File: src/rtl/rr_arb_pkg.sv
// Shared types and helpers for the round-robin mux arbiter.
package rr_arb_pkg;

  typedef enum logic [0:0] {
    UNLOCKED = 1'b0,
    LOCKED   = 1'b1
  } lock_state_e;

  // Modulo-n increment: wraps from n-1 to 0, never at a power of two.
  function automatic int unsigned next_idx(input int unsigned idx, input int unsigned n);
    int unsigned nxt;
    if (idx >= n - 32'd1) begin
      nxt = 32'd0;
    end else begin
      nxt = idx + 32'd1;
    end
    return nxt;
  endfunction

endpackage

File: src/rtl/rr_arb_pick.sv
// Rotating priority finder: first eligible index after ptr, wrapping modulo N.
module rr_arb_pick
  import rr_arb_pkg::*;
#(
  parameter int N = 4,
  parameter int P = $clog2(N)
) (
  input  logic [N-1:0] eligible,
  input  logic [P-1:0] ptr,
  output logic         found,
  output logic [P-1:0] winner
);

  // Walk ptr+1 .. ptr in priority order; the first hit wins.
  always_comb begin
    int unsigned idx_v;
    logic [P-1:0] idx_p;
    found  = 1'b0;
    winner = ptr;
    idx_v  = 32'(ptr);
    idx_p  = ptr;
    for (int k = 0; k < N; k++) begin
      idx_v = next_idx(idx_v, N);
      idx_p = P'(idx_v);
      if (!found && eligible[idx_p]) begin
        found  = 1'b1;
        winner = idx_p;
      end else begin
        found  = found;
        winner = winner;
      end
    end
  end

endmodule

File: src/rtl/rr_mux_arbiter.sv
// Round-robin arbiter in front of a shared N:1 mux with a one-entry output register.
// Optional burst locking is enabled by defining RR_ARB_LOCK_EN.
module rr_mux_arbiter
  import rr_arb_pkg::*;
#(
  parameter int N = 4,
  parameter int P = $clog2(N),
  parameter int W = 8
) (
  input  logic           clk,
  input  logic           rst_n,
  input  logic [N-1:0]   req_valid,
  output logic [N-1:0]   req_ready,
  input  logic [N*W-1:0] req_data,
  input  logic [N-1:0]   req_last,
  output logic [P-1:0]   sel,
  output logic           out_valid,
  input  logic           out_ready,
  output logic [W-1:0]   out_data,
  output logic [P-1:0]   out_src
);

  logic [P-1:0] ptr_r;
  logic         out_valid_r;
  logic [W-1:0] out_data_r;
  logic [P-1:0] out_src_r;
  logic [N-1:0] eligible_s;
  logic [N-1:0] req_ready_s;
  logic [W-1:0] mux_data_s;
  logic [P-1:0] win_s;
  logic         found_s;
  logic         can_load_s;
  logic         grant_s;

  assign can_load_s = !out_valid_r || out_ready;
  // rst_n gates the grant so no requester sees ready while reset is held.
  assign grant_s    = rst_n && can_load_s && found_s;

`ifdef RR_ARB_LOCK_EN
  lock_state_e  lock_r;
  logic [P-1:0] owner_r;

  // Restrict eligibility to the burst owner while locked.
  always_comb begin
    eligible_s = {N{1'b0}};
    if (lock_r == LOCKED) begin
      eligible_s[owner_r] = req_valid[owner_r];
    end else begin
      eligible_s = req_valid;
    end
  end

  // Lock state: a non-last beat locks onto its requester until its last beat.
  always_ff @(posedge clk or negedge rst_n) begin
    if (!rst_n) begin
      lock_r  <= UNLOCKED;
      owner_r <= {P{1'b0}};
    end else if (grant_s) begin
      owner_r <= win_s;
      if (req_last[win_s]) begin
        lock_r <= UNLOCKED;
      end else begin
        lock_r <= LOCKED;
      end
    end else begin
      lock_r  <= lock_r;
      owner_r <= owner_r;
    end
  end
`else
  logic unused_last_s;
  assign unused_last_s = ^req_last;

  // Every valid requester competes on every cycle.
  always_comb begin
    eligible_s = req_valid;
  end
`endif

  rr_arb_pick #(
    .N(N),
    .P(P)
  ) u_pick (
    .eligible(eligible_s),
    .ptr     (ptr_r),
    .found   (found_s),
    .winner  (win_s)
  );

  // One-hot ready to the winner, only when a grant actually happens.
  always_comb begin
    req_ready_s = {N{1'b0}};
    if (grant_s) begin
      req_ready_s[win_s] = 1'b1;
    end else begin
      req_ready_s = {N{1'b0}};
    end
  end

  // Shared data mux; only feeds the output register.
  always_comb begin
    mux_data_s = {W{1'b0}};
    for (int i = 0; i < N; i++) begin
      if (win_s == P'(i)) begin
        mux_data_s = req_data[i*W +: W];
      end else begin
        mux_data_s = mux_data_s;
      end
    end
  end

  // Output register and last-winner pointer; load and drain may coincide.
  always_ff @(posedge clk or negedge rst_n) begin
    if (!rst_n) begin
      out_valid_r <= 1'b0;
      out_data_r  <= {W{1'b0}};
      out_src_r   <= {P{1'b0}};
      ptr_r       <= P'(N - 1);
    end else if (grant_s) begin
      out_valid_r <= 1'b1;
      out_data_r  <= mux_data_s;
      out_src_r   <= win_s;
      ptr_r       <= win_s;
    end else if (out_ready) begin
      out_valid_r <= 1'b0;
      out_data_r  <= out_data_r;
      out_src_r   <= out_src_r;
      ptr_r       <= ptr_r;
    end else begin
      out_valid_r <= out_valid_r;
      out_data_r  <= out_data_r;
      out_src_r   <= out_src_r;
      ptr_r       <= ptr_r;
    end
  end

  assign req_ready = req_ready_s;
  assign sel       = grant_s ? win_s : ptr_r;
  assign out_valid = out_valid_r;
  assign out_data  = out_data_r;
  assign out_src   = out_src_r;

endmodule
File: config.mk
export PLATFORM = asap7
export DESIGN_NAME = rr_mux_arbiter
export DESIGN_NICKNAME = d
export VERILOG_FILES = /design/src/rtl/rr_arb_pkg.sv /design/src/rtl/rr_arb_pick.sv /design/src/rtl/rr_mux_arbiter.sv
export SDC_FILE = /design/constraint.sdc
export NUM_CORES = 1
export LEC_CHECK = 0
export CAP_MARGIN = 20
export CELL_PAD_IN_SITES_DETAIL_PLACEMENT = 1
export CELL_PAD_IN_SITES_GLOBAL_PLACEMENT = 1
export CORE_ASPECT_RATIO = 0.75
export CORE_UTILIZATION = 48
export CORNER = TC
export DETAILED_ROUTE_END_ITERATION = 6
export DONT_BUFFER_PORTS = 1
export PLACE_DENSITY_LB_ADDON = 0.2
export SLEW_MARGIN = 20
export SYNTH_ARGS = -nofsm -noshare
export SYNTH_HDL_FRONTEND = slang
export SYNTH_HIERARCHICAL = 1
export SYNTH_MINIMUM_KEEP_SIZE = 0
export SYNTH_SLANG_ARGS = --single-unit
File: constraint.sdc
# times in ps, capacitances in fF
create_clock -name clk -period 387 [get_ports clk]
set_clock_uncertainty 5 [all_clocks]
set_input_delay 19.35 -clock clk [delete_from_list [all_inputs] [get_ports clk]]
set_output_delay 19.35 -clock clk [all_outputs]
set_load 1 [all_outputs]
==> results of run 1 <==
-- cell usage in the layout, fill, tap and decap left out --
cell	instances
BUFx2	25
INVx1	19
AND2x2	16
AO211x2	16
DFFASRHQNx1	13
TIEHIx1	13
AO31x2	8
NOR2x1	7
AND3x1	4
OAI21x1	4
NAND2x2	2
NOR2x2	2
BUFx3	2
OA21x2	2
INVx3	1
OA211x2	1
AO22x1	1
NAND2x1	1
AOI22x1	1
OAI22x1	1
AO21x2	1
AO21x1	1
AO32x1	1
AOI21x1	1
OR4x1	1
-- layout make-up --
type | instances | area, sq um | area share
multi-input cells | 71 | 10.37 | 0.5232
flip-flops and latches | 13 | 4.928 | 0.2487
repair buffers | 23 | 1.706 | 0.08609
well taps | 36 | 1.050 | 0.05298
inverters | 20 | 0.9040 | 0.04562
tie cells | 13 | 0.5686 | 0.02870
clock buffers | 4 | 0.2916 | 0.01472
-- flip-flops by register name, indices dropped and copies added, names as in the netlist --
signal	count
out_data	8
ptr_r	2
out_valid	1
out_src	2
-- Yosys cell counts --
cell type	n	area, sq um
BUFx6f	2	0.2916
AO32x1	1	0.1166
AO22x1	1	0.1312
AOI21x1	1	0.1166
INVx3	1	0.07290
INVx1	19	0.8311
TIEHIx1	1	0.04374
NOR2x2	2	0.2916
AOI22x1	1	0.1458
OA21x2	2	0.2041
OR4x1	1	0.1021
AND3x1	4	0.3499
BUFx3	2	0.1750
AO21x2	1	0.1021
BUFx4f	2	0.2333
DFFASRHQNx1	13	4.928
BUFx12f	1	0.2624
AO211x2	16	3.732
OA211x2	1	0.1166
OAI22x1	1	0.1458
NOR2x1	7	0.6124
NAND2x1	1	0.08748
AND2x2	16	1.400
NAND2x2	2	0.2916
OAI21x1	4	0.4666
AO31x2	8	1.866
AO21x1	1	0.08748
BUFx2	1	0.07290
-- worst min-delay path: stages --
cell	delay, ps
BUFx2	13
BUFx2	17
BUFx2	36
-- kinds of logic (layout without fill, tap and decap cells) --
kind of cell	Yosys count	after routing	share of synthesized area
compound gates	38	38	0.4186
flops	13	13	0.2852
other cells	1	13	0.002532
simple gates	33	33	0.1814
buf+inv	28	47	0.1122
-- through the flow --
| stage | hold slack [ps] | power, uW | std cells | area (sq um) |
|---|---|---|---|---|
| floorplan | -12.32 | 190.9 | 125 | 17.80 |
| global placement | -11.46 | 192.6 | 155 | 17.99 |
| detailed placement | -11.53 | 194.8 | 155 | 17.99 |
| CTS | 5.160 | 230.3 | 180 | 19.81 |
| global route | 7.711 | 238.2 | 180 | 19.81 |
| finish | 6.224 | 228.4 | 180 | 19.81 |
-- layer usage --
metal | global-route usage | part of all wire
M7 | 0 | 0
M6 | 0 | 0
M5 | 0.03410 | 0.098
M4 | 0.02601 | 0.11
M3 | 0.1225 | 0.41
M2 | 0.1442 | 0.38
-- power breakdown --
group | total (uW) | switching [uW] | internal (uW)
clock network | 22.8 | 12.3 | 10.5
registers | 68.8 | 12.0 | 56.8
logic | 137 | 69.6 | 67.3
-- worst paths after layout --
| kind | start | to | slack (ps) | cells after the start |
|---|---|---|---|---|
| max | ptr_r[1] | req_ready[2] | 43 | 7 |
| min | rst_n | out_data[7] | 6 | 3 |
| max reg2reg | ptr_r[1] | out_data[7] | 43 | 9 |
| min reg2reg | out_src[0] | out_src[0] | 51 | 1 |
| max in group asynchronous | rst_n | ptr_r[1] | 331 | 3 |
| min in group clk | rst_n | out_valid | 11 | 3 |
==> results.sh, run 1 <==
export IMPL_clk_pin_slew_ps=24
export IMPL_cp_data_arrival_time_ps=320
export IMPL_rows=18
export IMPL_clkSinkCount=13
export IMPL_finalSetupViolCount=0
export IMPL_p_leak_uw=0.01147
export IMPL_netlist_instances=113
export IMPL_synth_area_per_cell_sq_um=0.1529
export IMPL_crit_fanout=12
export IMPL_cpMaxStageDelayCell="DFFASRHQNx1"
export IMPL_wl_per_cell_um=1.872
export IMPL_cts_root_buffer="BUFx2"
export IMPL_ios=60
export IMPL_clock_fmax_mhz=2908
export IMPL_grt_use_total=0.06630
export IMPL_dr_wl_m3_um=138
export IMPL_post_route_period_util=0.8886
export IMPL_initial_utilization=0.5184
export IMPL_synth_warnings=33
export IMPL_path_cells="INVx1, NAND2x1, OA21x2, OAI22x1, AO21x2, INVx1, AND3x1"
export IMPL_powerDensity_nw_per_um2=11530
export IMPL_ys_seq_elements=13
export IMPL_worst_pin_slew_ps=155.6
export IMPL_grt_start_max_net_pins=27
export IMPL_post_route_min_period_ps=343.9
export IMPL_maxCapViolations=0
export IMPL_routed_wl_m4_um=37
export IMPL_worst_path_buf_inv=2
export IMPL_diodes=0
export IMPL_grt_pass1_vias=1147
export IMPL_wl_um=337
export IMPL_path_delay_family="buffers and inverters"
export IMPL_hold_buffers=21
export IMPL_syn_cell_area_sq_um=17.28
export IMPL_cpMostUsedCell="INVx1"
export IMPL_ir_drop_mv=2.414
export IMPL_fin_util=0.5945
export IMPL_cp_slowest_stage_delay_ps=65
export IMPL_post_cts_resize_count=0
export IMPL_cts_buffers=3
export IMPL_dieArea_sq_um=64.23
export IMPL_start_kind="flop"
export IMPL_drt_m2_wl_um=128
export IMPL_vias=1128
export IMPL_drive_gt1_frac=0.5278
export IMPL_core_area_sq_um=33.33
export IMPL_port_buffers=0
export IMPL_cts_path_max_buffers=2
export IMPL_drt_initial_drc_count=4
export IMPL_rsz0062_at_grt="false"
export IMPL_hpwlAfterDp_um=267.1
export IMPL_timing_final_ws_setup_ps=43.13
export IMPL_hold_path_class="in -> async"
export IMPL_gp_congestion=0.5041
export IMPL_status="finished, final reports clean"
export IMPL_firstDrtPassIters=3
export IMPL_yosysSeqAreaShare=0.2852
export IMPL_fp_dieH_um=7.195
export IMPL_cts_tree="done"
export IMPL_cp_end_kind="primary output"
export IMPL_worst_setup_path_type="reg -> out"
export IMPL_fillers=256
export IMPL_clock_latency_ps=40
export IMPL_postCtsSetupRepairBufs=0
export IMPL_finalMaxSlewViolations=0
export IMPL_postRouteAntennaNets=0
export IMPL_finalHoldViolCount=0
export IMPL_grt_pass1_wl_um=540
export IMPL_crit_required_ps=363
export IMPL_pre_cts_slack_ps=61.78
export IMPL_ys_types=28
export IMPL_area_growth_synth_to_final_pct=14.69
export IMPL_gr_total_overflow=0
export IMPL_routed_via_density=6.267
export IMPL_htreeDepth=1
export IMPL_drc=0
export IMPL_tns_ps=0
export IMPL_finalNetCount=188
export IMPL_fp_dieW_um=8.927
export IMPL_maxSlewHeadroom=0.5139
No activity file was read; power rests on OpenSTA's default activity.
==> run 2, diff against run 1 <==
--- a/config.mk
+++ b/config.mk
@@ -13,6 +13,7 @@
 export CORNER = TC
 export DETAILED_ROUTE_END_ITERATION = 6
 export DONT_BUFFER_PORTS = 1
+export HOLD_SLACK_MARGIN = 10.0
 export PLACE_DENSITY_LB_ADDON = 0.2
 export SLEW_MARGIN = 20
 export SYNTH_ARGS = -nofsm -noshare
==> results.sh, run 2 (synthesis gave the netlist of run 1 again) <==
export IMPL_dieArea_sq_um=64.23
export IMPL_post_route_period_util=0.9303
export IMPL_layoutNonFillerInstCount=187
export IMPL_worst_setup_path_type="reg -> reg"
export IMPL_final_cell_mix="BUFx2 (32), INVx1 (19), AND2x2 (16), AO211x2 (16)"
export IMPL_wl_um=344
export IMPL_wl_per_cell_um=1.840
export IMPL_drt_m2_wl_um=129
export IMPL_tns_ps=0
export IMPL_fp_dieH_um=7.195
export IMPL_cts_path_max_buffers=2
export IMPL_p_clk_frac=0.096
export IMPL_grt_pass1_vias=1213
export IMPL_clkSinkCount=13
export IMPL_hold_path_class="in -> reg"
export IMPL_cts_tree="done"
export IMPL_post_cts_resize_count=0
export IMPL_maxSlewHeadroom=0.5106
export IMPL_largest_register_ffs=8
export IMPL_multi_input_area_sq_um=10.37
export IMPL_ir_drop_mv=2.339
export IMPL_htreeDepth=1
export IMPL_maxCapViolations=0
export IMPL_switchingPower_uw=95.84
export IMPL_routed_wl_m4_um=38
export IMPL_powerDensity_nw_per_um2=11620
export IMPL_start_kind="flop"
export IMPL_intPower_uw=140.2
export IMPL_worst_pin_slew_ps=156.6
export IMPL_crit_fanout=12
export IMPL_dr_wl_m3_um=144
export IMPL_core_area_sq_um=33.33
export IMPL_place_area_sq_um=17.99
export IMPL_status="finished, final reports clean"
export IMPL_firstDrtPassIters=2
export IMPL_fp_dieW_um=8.927
export IMPL_fin_area_sq_um=20.32
export IMPL_final_common_cell="BUFx2"
export IMPL_ff2ff_setup_slack_ps=27
export IMPL_area_growth_synth_to_final_pct=17.64
export IMPL_hpwlAfterDp_um=267.1
export IMPL_cp_startpoint="ptr_r[1]"
export IMPL_pwr_share_comb=0.612
export IMPL_gr_total_overflow=0
export IMPL_hold_buffers=28
export IMPL_fillers=252
export IMPL_rows=18
export IMPL_ios=60
export IMPL_finalHoldViolCount=0
export IMPL_clk_pin_slew_ps=24
export IMPL_cts_buffers=3
export IMPL_grt_start_max_net_pins=27
export IMPL_reg2reg_depth=10
export IMPL_gp_congestion=0.5041
export IMPL_seq_area_sq_um=4.928
export IMPL_rsz0062_at_grt="false"
export IMPL_drt_initial_drc_count=9
export IMPL_path_cells="INVx1, NAND2x1, OA21x2, OAI22x1, AO21x2, INVx1, AO211x2, BUFx2, AO31x2, BUFx2"
export IMPL_placed_cells_incl_taps=155
export IMPL_initial_utilization=0.5184
export IMPL_reg2reg_to="out_data[7]"
export IMPL_clock_fmax_mhz=2778
export IMPL_vias=1152
export IMPL_grt_use_total=0.06781
export IMPL_cp_end_kind="flop"
export IMPL_clock_latency_ps=40
export IMPL_finalMaxSlewViolations=0
export IMPL_pwr_share_seq=0.291
export IMPL_cp_data_arrival_time_ps=380
export IMPL_grt_pass1_wl_um=556
export IMPL_r2r_start="ptr_r[1]"
export IMPL_crit_required_ps=407
export IMPL_postCtsSetupRepairBufs=0
export IMPL_cts_root_buffer="BUFx2"
export IMPL_postRouteAntennaNets=0
export IMPL_finalNetCount=195
export IMPL_drc=0
export IMPL_finalSetupViolCount=0
export IMPL_diodes=0
export IMPL_routed_via_density=6.160
export IMPL_endpoint="out_data[7]"
export IMPL_cp_slowest_stage_delay_ps=65
export IMPL_cpMaxStageDelayCell="DFFASRHQNx1"
export IMPL_switching_share=0.4060
export IMPL_p_leak_uw=0.01203
export IMPL_port_buffers=0
export IMPL_drive_gt1_frac=0.5497
export IMPL_post_route_min_period_ps=360.0
==> run 2: through the flow <==
| step | setup WS [ps] | hold WS (ps) | power [uW] | utilization |
|---|---|---|---|---|
| final | 26.99 | 13.42 | 236.1 | 0.6098 |
| after floorplan | 90.96 | -12.32 | 190.9 | - |
| after global routing | 15.61 | 11.92 | 246.2 | 0.6098 |
| after CTS | 25.93 | 11.89 | 237.6 | 0.6098 |
| after detailed placement | 61.78 | -11.53 | 194.8 | 0.5398 |
| after global placement | 68.55 | -11.46 | 192.6 | 0.5398 |
==> run 2: critical path, delay by kind of cell (launching register included) <==
| family | cells | cell delay [ps] |
|---|---|---|
| AO/OA/AOI/OAI | 5 | 135 |
| buffers and inverters | 4 | 116 |
| flip-flops | 1 | 65 |
| AND/OR/NAND/NOR | 1 | 23 |
==> run 2: metal layers <==
layer  share of wire  up-vias  global-route usage
M7                 0        -                   0
M6                 0        0                   0
M5             0.093        0             0.03410
M4              0.11       30             0.02601
M3              0.42       74              0.1302
M2              0.38      602              0.1430
M1                 -      446                   -
==> run 2: how the worst min path moves through the flow <==
stage,startpoint,end,slack [ps],depth (start not counted)
after floorplan,rst_n,ptr_r[0],-12,0
after CTS,req_valid[1],out_valid,12,2
after global placement,rst_n,ptr_r[1],-11,0
after detailed placement,rst_n,ptr_r[1],-12,0
after global routing,req_data[23],out_data[7],12,3
final,req_data[23],out_data[7],13,3
==> run 2: layout make-up <==
class / count / share of cell area
inverters: 20 / 0.04448
flip-flops and latches: 13 / 0.2425
repair buffers: 30 / 0.1090
tie cells: 13 / 0.02798
well taps: 36 / 0.05165
clock buffers: 4 / 0.01435
multi-input cells: 71 / 0.5100
==> run 2: power groups by stage <==
stage / sequential [uW] / clock, uW / combinational [uW]
after CTS: 68.8 / 23.0 / 146
after global placement: 69.7 / 0 / 123
after global routing: 69.8 / 24.3 / 152
final: 68.8 / 22.7 / 145
after floorplan: 68.4 / 0 / 123
after detailed placement: 69.9 / 0 / 125
==> run 3, diff against run 2 <==
--- a/config.mk
+++ b/config.mk
@@ -5,11 +5,12 @@
 export SDC_FILE = /design/constraint.sdc
 export NUM_CORES = 1
 export LEC_CHECK = 0
+export ABC_AREA = 1
 export CAP_MARGIN = 20
 export CELL_PAD_IN_SITES_DETAIL_PLACEMENT = 1
 export CELL_PAD_IN_SITES_GLOBAL_PLACEMENT = 1
 export CORE_ASPECT_RATIO = 0.75
-export CORE_UTILIZATION = 48
+export CORE_UTILIZATION = 47
 export CORNER = TC
 export DETAILED_ROUTE_END_ITERATION = 6
 export DONT_BUFFER_PORTS = 1
@@ -21,3 +22,4 @@
 export SYNTH_HIERARCHICAL = 1
 export SYNTH_MINIMUM_KEEP_SIZE = 0
 export SYNTH_SLANG_ARGS = --single-unit
+export TNS_END_PERCENT = 20
==> results.sh, run 3 <==
export IMPL_maxSlewHeadroom=0.8092
export IMPL_grt_start_max_net_pins=14
export IMPL_dr_wl_m3_um=406
export IMPL_finalNetCount=314
export IMPL_finalMaxSlewViolations=0
export IMPL_cpMaxStageDelayCell="DFFASRHQNx1"
export IMPL_ios=60
export IMPL_ys_flop_type="DFFASRHQNx1"
export IMPL_place_area_sq_um=22.82
export IMPL_grt_pass1_vias=2041
export IMPL_reg2reg_depth=15
export IMPL_largest_register_ffs=8
export IMPL_start_kind="flop"
export IMPL_reg2reg_to="out_data[5]"
export IMPL_worst_pin_slew_ps=61.06
export IMPL_final_cell_mix="BUFx2 (62), NOR2x1 (31), NAND2x1 (23)"
export IMPL_synth_adder_area_share=0
export IMPL_gr_total_overflow=0
export IMPL_postRouteAntennaNets=0
export IMPL_synth_area_per_cell_sq_um=0.1209
export IMPL_cts_tree="done"
export IMPL_htreeDepth=1
export IMPL_synth_area_top_cells="DFFASRHQNx1 (24%), NOR2x1 (13%), AOI21x1 (11%)"
export IMPL_clkSinkCount=13
export IMPL_clock_fmax_mhz=2429
export IMPL_initial_utilization=0.4816
export IMPL_grt_use_total=0.1210
export IMPL_crit_required_ps=408
export IMPL_vias=2007
export IMPL_synth_top_area_frac=0.2370
export IMPL_synth_comb_area_leader="simple AND/OR/NAND/NOR gates"
export IMPL_synth_most_common_cell="NOR2x1"
export IMPL_finalHoldViolCount=0
export IMPL_synth_warnings=33
export IMPL_dieArea_sq_um=75.10
export IMPL_crit_fanout=5
export IMPL_gp_congestion=0.5197
export IMPL_synthSimpleGateAreaFrac=0.4383
export IMPL_async_flop_share=1.000
export IMPL_ff2ff_setup_slack_ps=-25
export IMPL_wl_um=784
export IMPL_area_growth_synth_to_final_pct=43.69
export IMPL_worst_path_buf_inv=5
export IMPL_timing_final_ws_setup_ps=-24.67
export IMPL_tns_ps=-251.8
export IMPL_drive_gt1_frac=0.4259
export IMPL_synth_compound_area_frac=0.1942
export IMPL_firstDrtPassIters=3
export IMPL_pre_cts_slack_ps=-25.00
export IMPL_path_cells="INVx3, BUFx6f, XNOR2x2, OAI21x1, NAND2x2, NAND2x1, AOI21x1, NOR2x1, OAI21x1, BUFx6f, BUFx6f, BUFx6f, AND3x1, NOR2x1, AOI21x1"
export IMPL_ys_seq_elements=13
export IMPL_status="finished, violations left"
export IMPL_yosysTopAreaCell="DFFASRHQNx1"
export IMPL_cts_path_max_buffers=2
export IMPL_routed_via_density=6.433
export IMPL_ys_types=24
export IMPL_grt_pass1_wl_um=1084
export IMPL_cp_end_kind="flop"
export IMPL_cts_buffers=3
export IMPL_worst_setup_path_type="reg -> reg"
export IMPL_drc=0
export IMPL_rsz0062_at_grt="true"
export IMPL_hold_path_class="in -> async"
export IMPL_yosysSeqAreaShare=0.2370
export IMPL_clock_latency_ps=42
export IMPL_syn_cell_area_sq_um=20.79
export IMPL_violations="setup timing"
export IMPL_fin_area_sq_um=29.87
export IMPL_cts_root_buffer="BUFx2"
export IMPL_cp_slowest_stage_delay_ps=70
export IMPL_routed_wl_m4_um=84
export IMPL_hpwlAfterDp_um=379.6
export IMPL_drt_m2_wl_um=260
export IMPL_port_buffers=0
export IMPL_post_route_period_util=1.064
export IMPL_rows=21
export IMPL_diodes=0
export IMPL_clk_pin_slew_ps=27
export IMPL_core_area_sq_um=43.17
export IMPL_fp_dieH_um=7.759
export IMPL_synthTopCellsByCount="NOR2x1 (31), NAND2x1 (24), AOI21x1 (19)"
export IMPL_finalSetupViolCount=14
export IMPL_cpMostUsedCell="BUFx6f"
export IMPL_maxCapViolations=0
export IMPL_synth_xor_area_frac=0.02384
export IMPL_drt_initial_drc_count=21
export IMPL_final_common_cell="BUFx2"
export IMPL_path_delay_family="buffers and inverters"
export IMPL_wl_per_cell_um=2.513
export IMPL_netlist_instances=172
export IMPL_r2r_start="ptr_r[0]"
export IMPL_cp_data_arrival_time_ps=432
export IMPL_fp_dieW_um=9.679
export IMPL_post_route_min_period_ps=411.7
[run 3: how the worst max path moves through the flow]
stage          slack, ps      endpoint  cells after the start     start
5_1_grt              -33   out_data[5]                     15  ptr_r[0]
4_1_cts              -11  req_ready[2]                     12  ptr_r[0]
3_3_place_gp         -14   out_data[3]                     12  ptr_r[0]
3_5_place_dp         -25   out_data[3]                     12  ptr_r[0]
6_report             -25   out_data[5]                     15  ptr_r[0]
2_1_floorplan         15   out_data[3]                     12  ptr_r[0]
[run 3: per-stage QoR]
stage / hold WS [ps] / instances / utilization
floorplan: -12.32 / 184 / -
global placement: -10.74 / 232 / 0.5285
detailed placement: -10.71 / 232 / 0.5285
CTS: 10.25 / 308 / 0.6754
global route: 12.30 / 312 / 0.6920
finish: 9.521 / 312 / 0.6920
[run 3: tightest hold or removal path, stage by stage]
cell   delay, ps
BUFx2         16
BUFx2         19
BUFx2         38
[run 3: layer usage]
layer | part of all wire | GRT usage | vias up
M3 | 0.52 | 0.2671 | 164
M7 | 0 | 0 | -
M1 | - | - | 730
M2 | 0.33 | 0.2472 | 1083
M6 | 0 | 0 | 0
M5 | 0.041 | 0.03517 | 0
M4 | 0.11 | 0.03650 | 30
[run 3: kinds of logic after synthesis]
| family | count (synthesis) |
|---|---|
| AND/OR/NAND/NOR | 90 |
| XOR/XNOR | 3 |
| flip-flops | 13 |
| buffers and inverters | 29 |
| other | 1 |
| AO/OA/AOI/OAI | 36 |
[run 3: layout make-up]
cell class,count,area [sq um]
multi-input cells,129,14.00
flip-flops and latches,13,4.928
tie cells,13,0.5686
repair buffers,89,7.698
clock buffers,4,0.2916
well taps,42,1.225
inverters,22,1.166
fillers,380,13.30
[run 3: what timing repair did]
| item | CTS | global route |
|---|---|---|
| setup buffers | 14 | 4 |
| pin swaps | 10 | 13 |
| endpoints found under the setup margin | 15 | 15 |
| hold buffers | 58 | 0 |
| hold endpoints to repair | 23 | 0 |
| gates resized for setup | 17 | 6 |
Power of run 3 is not shown: default switching activity piles up to over one toggle a cycle in this logic, so the estimate is an artifact.
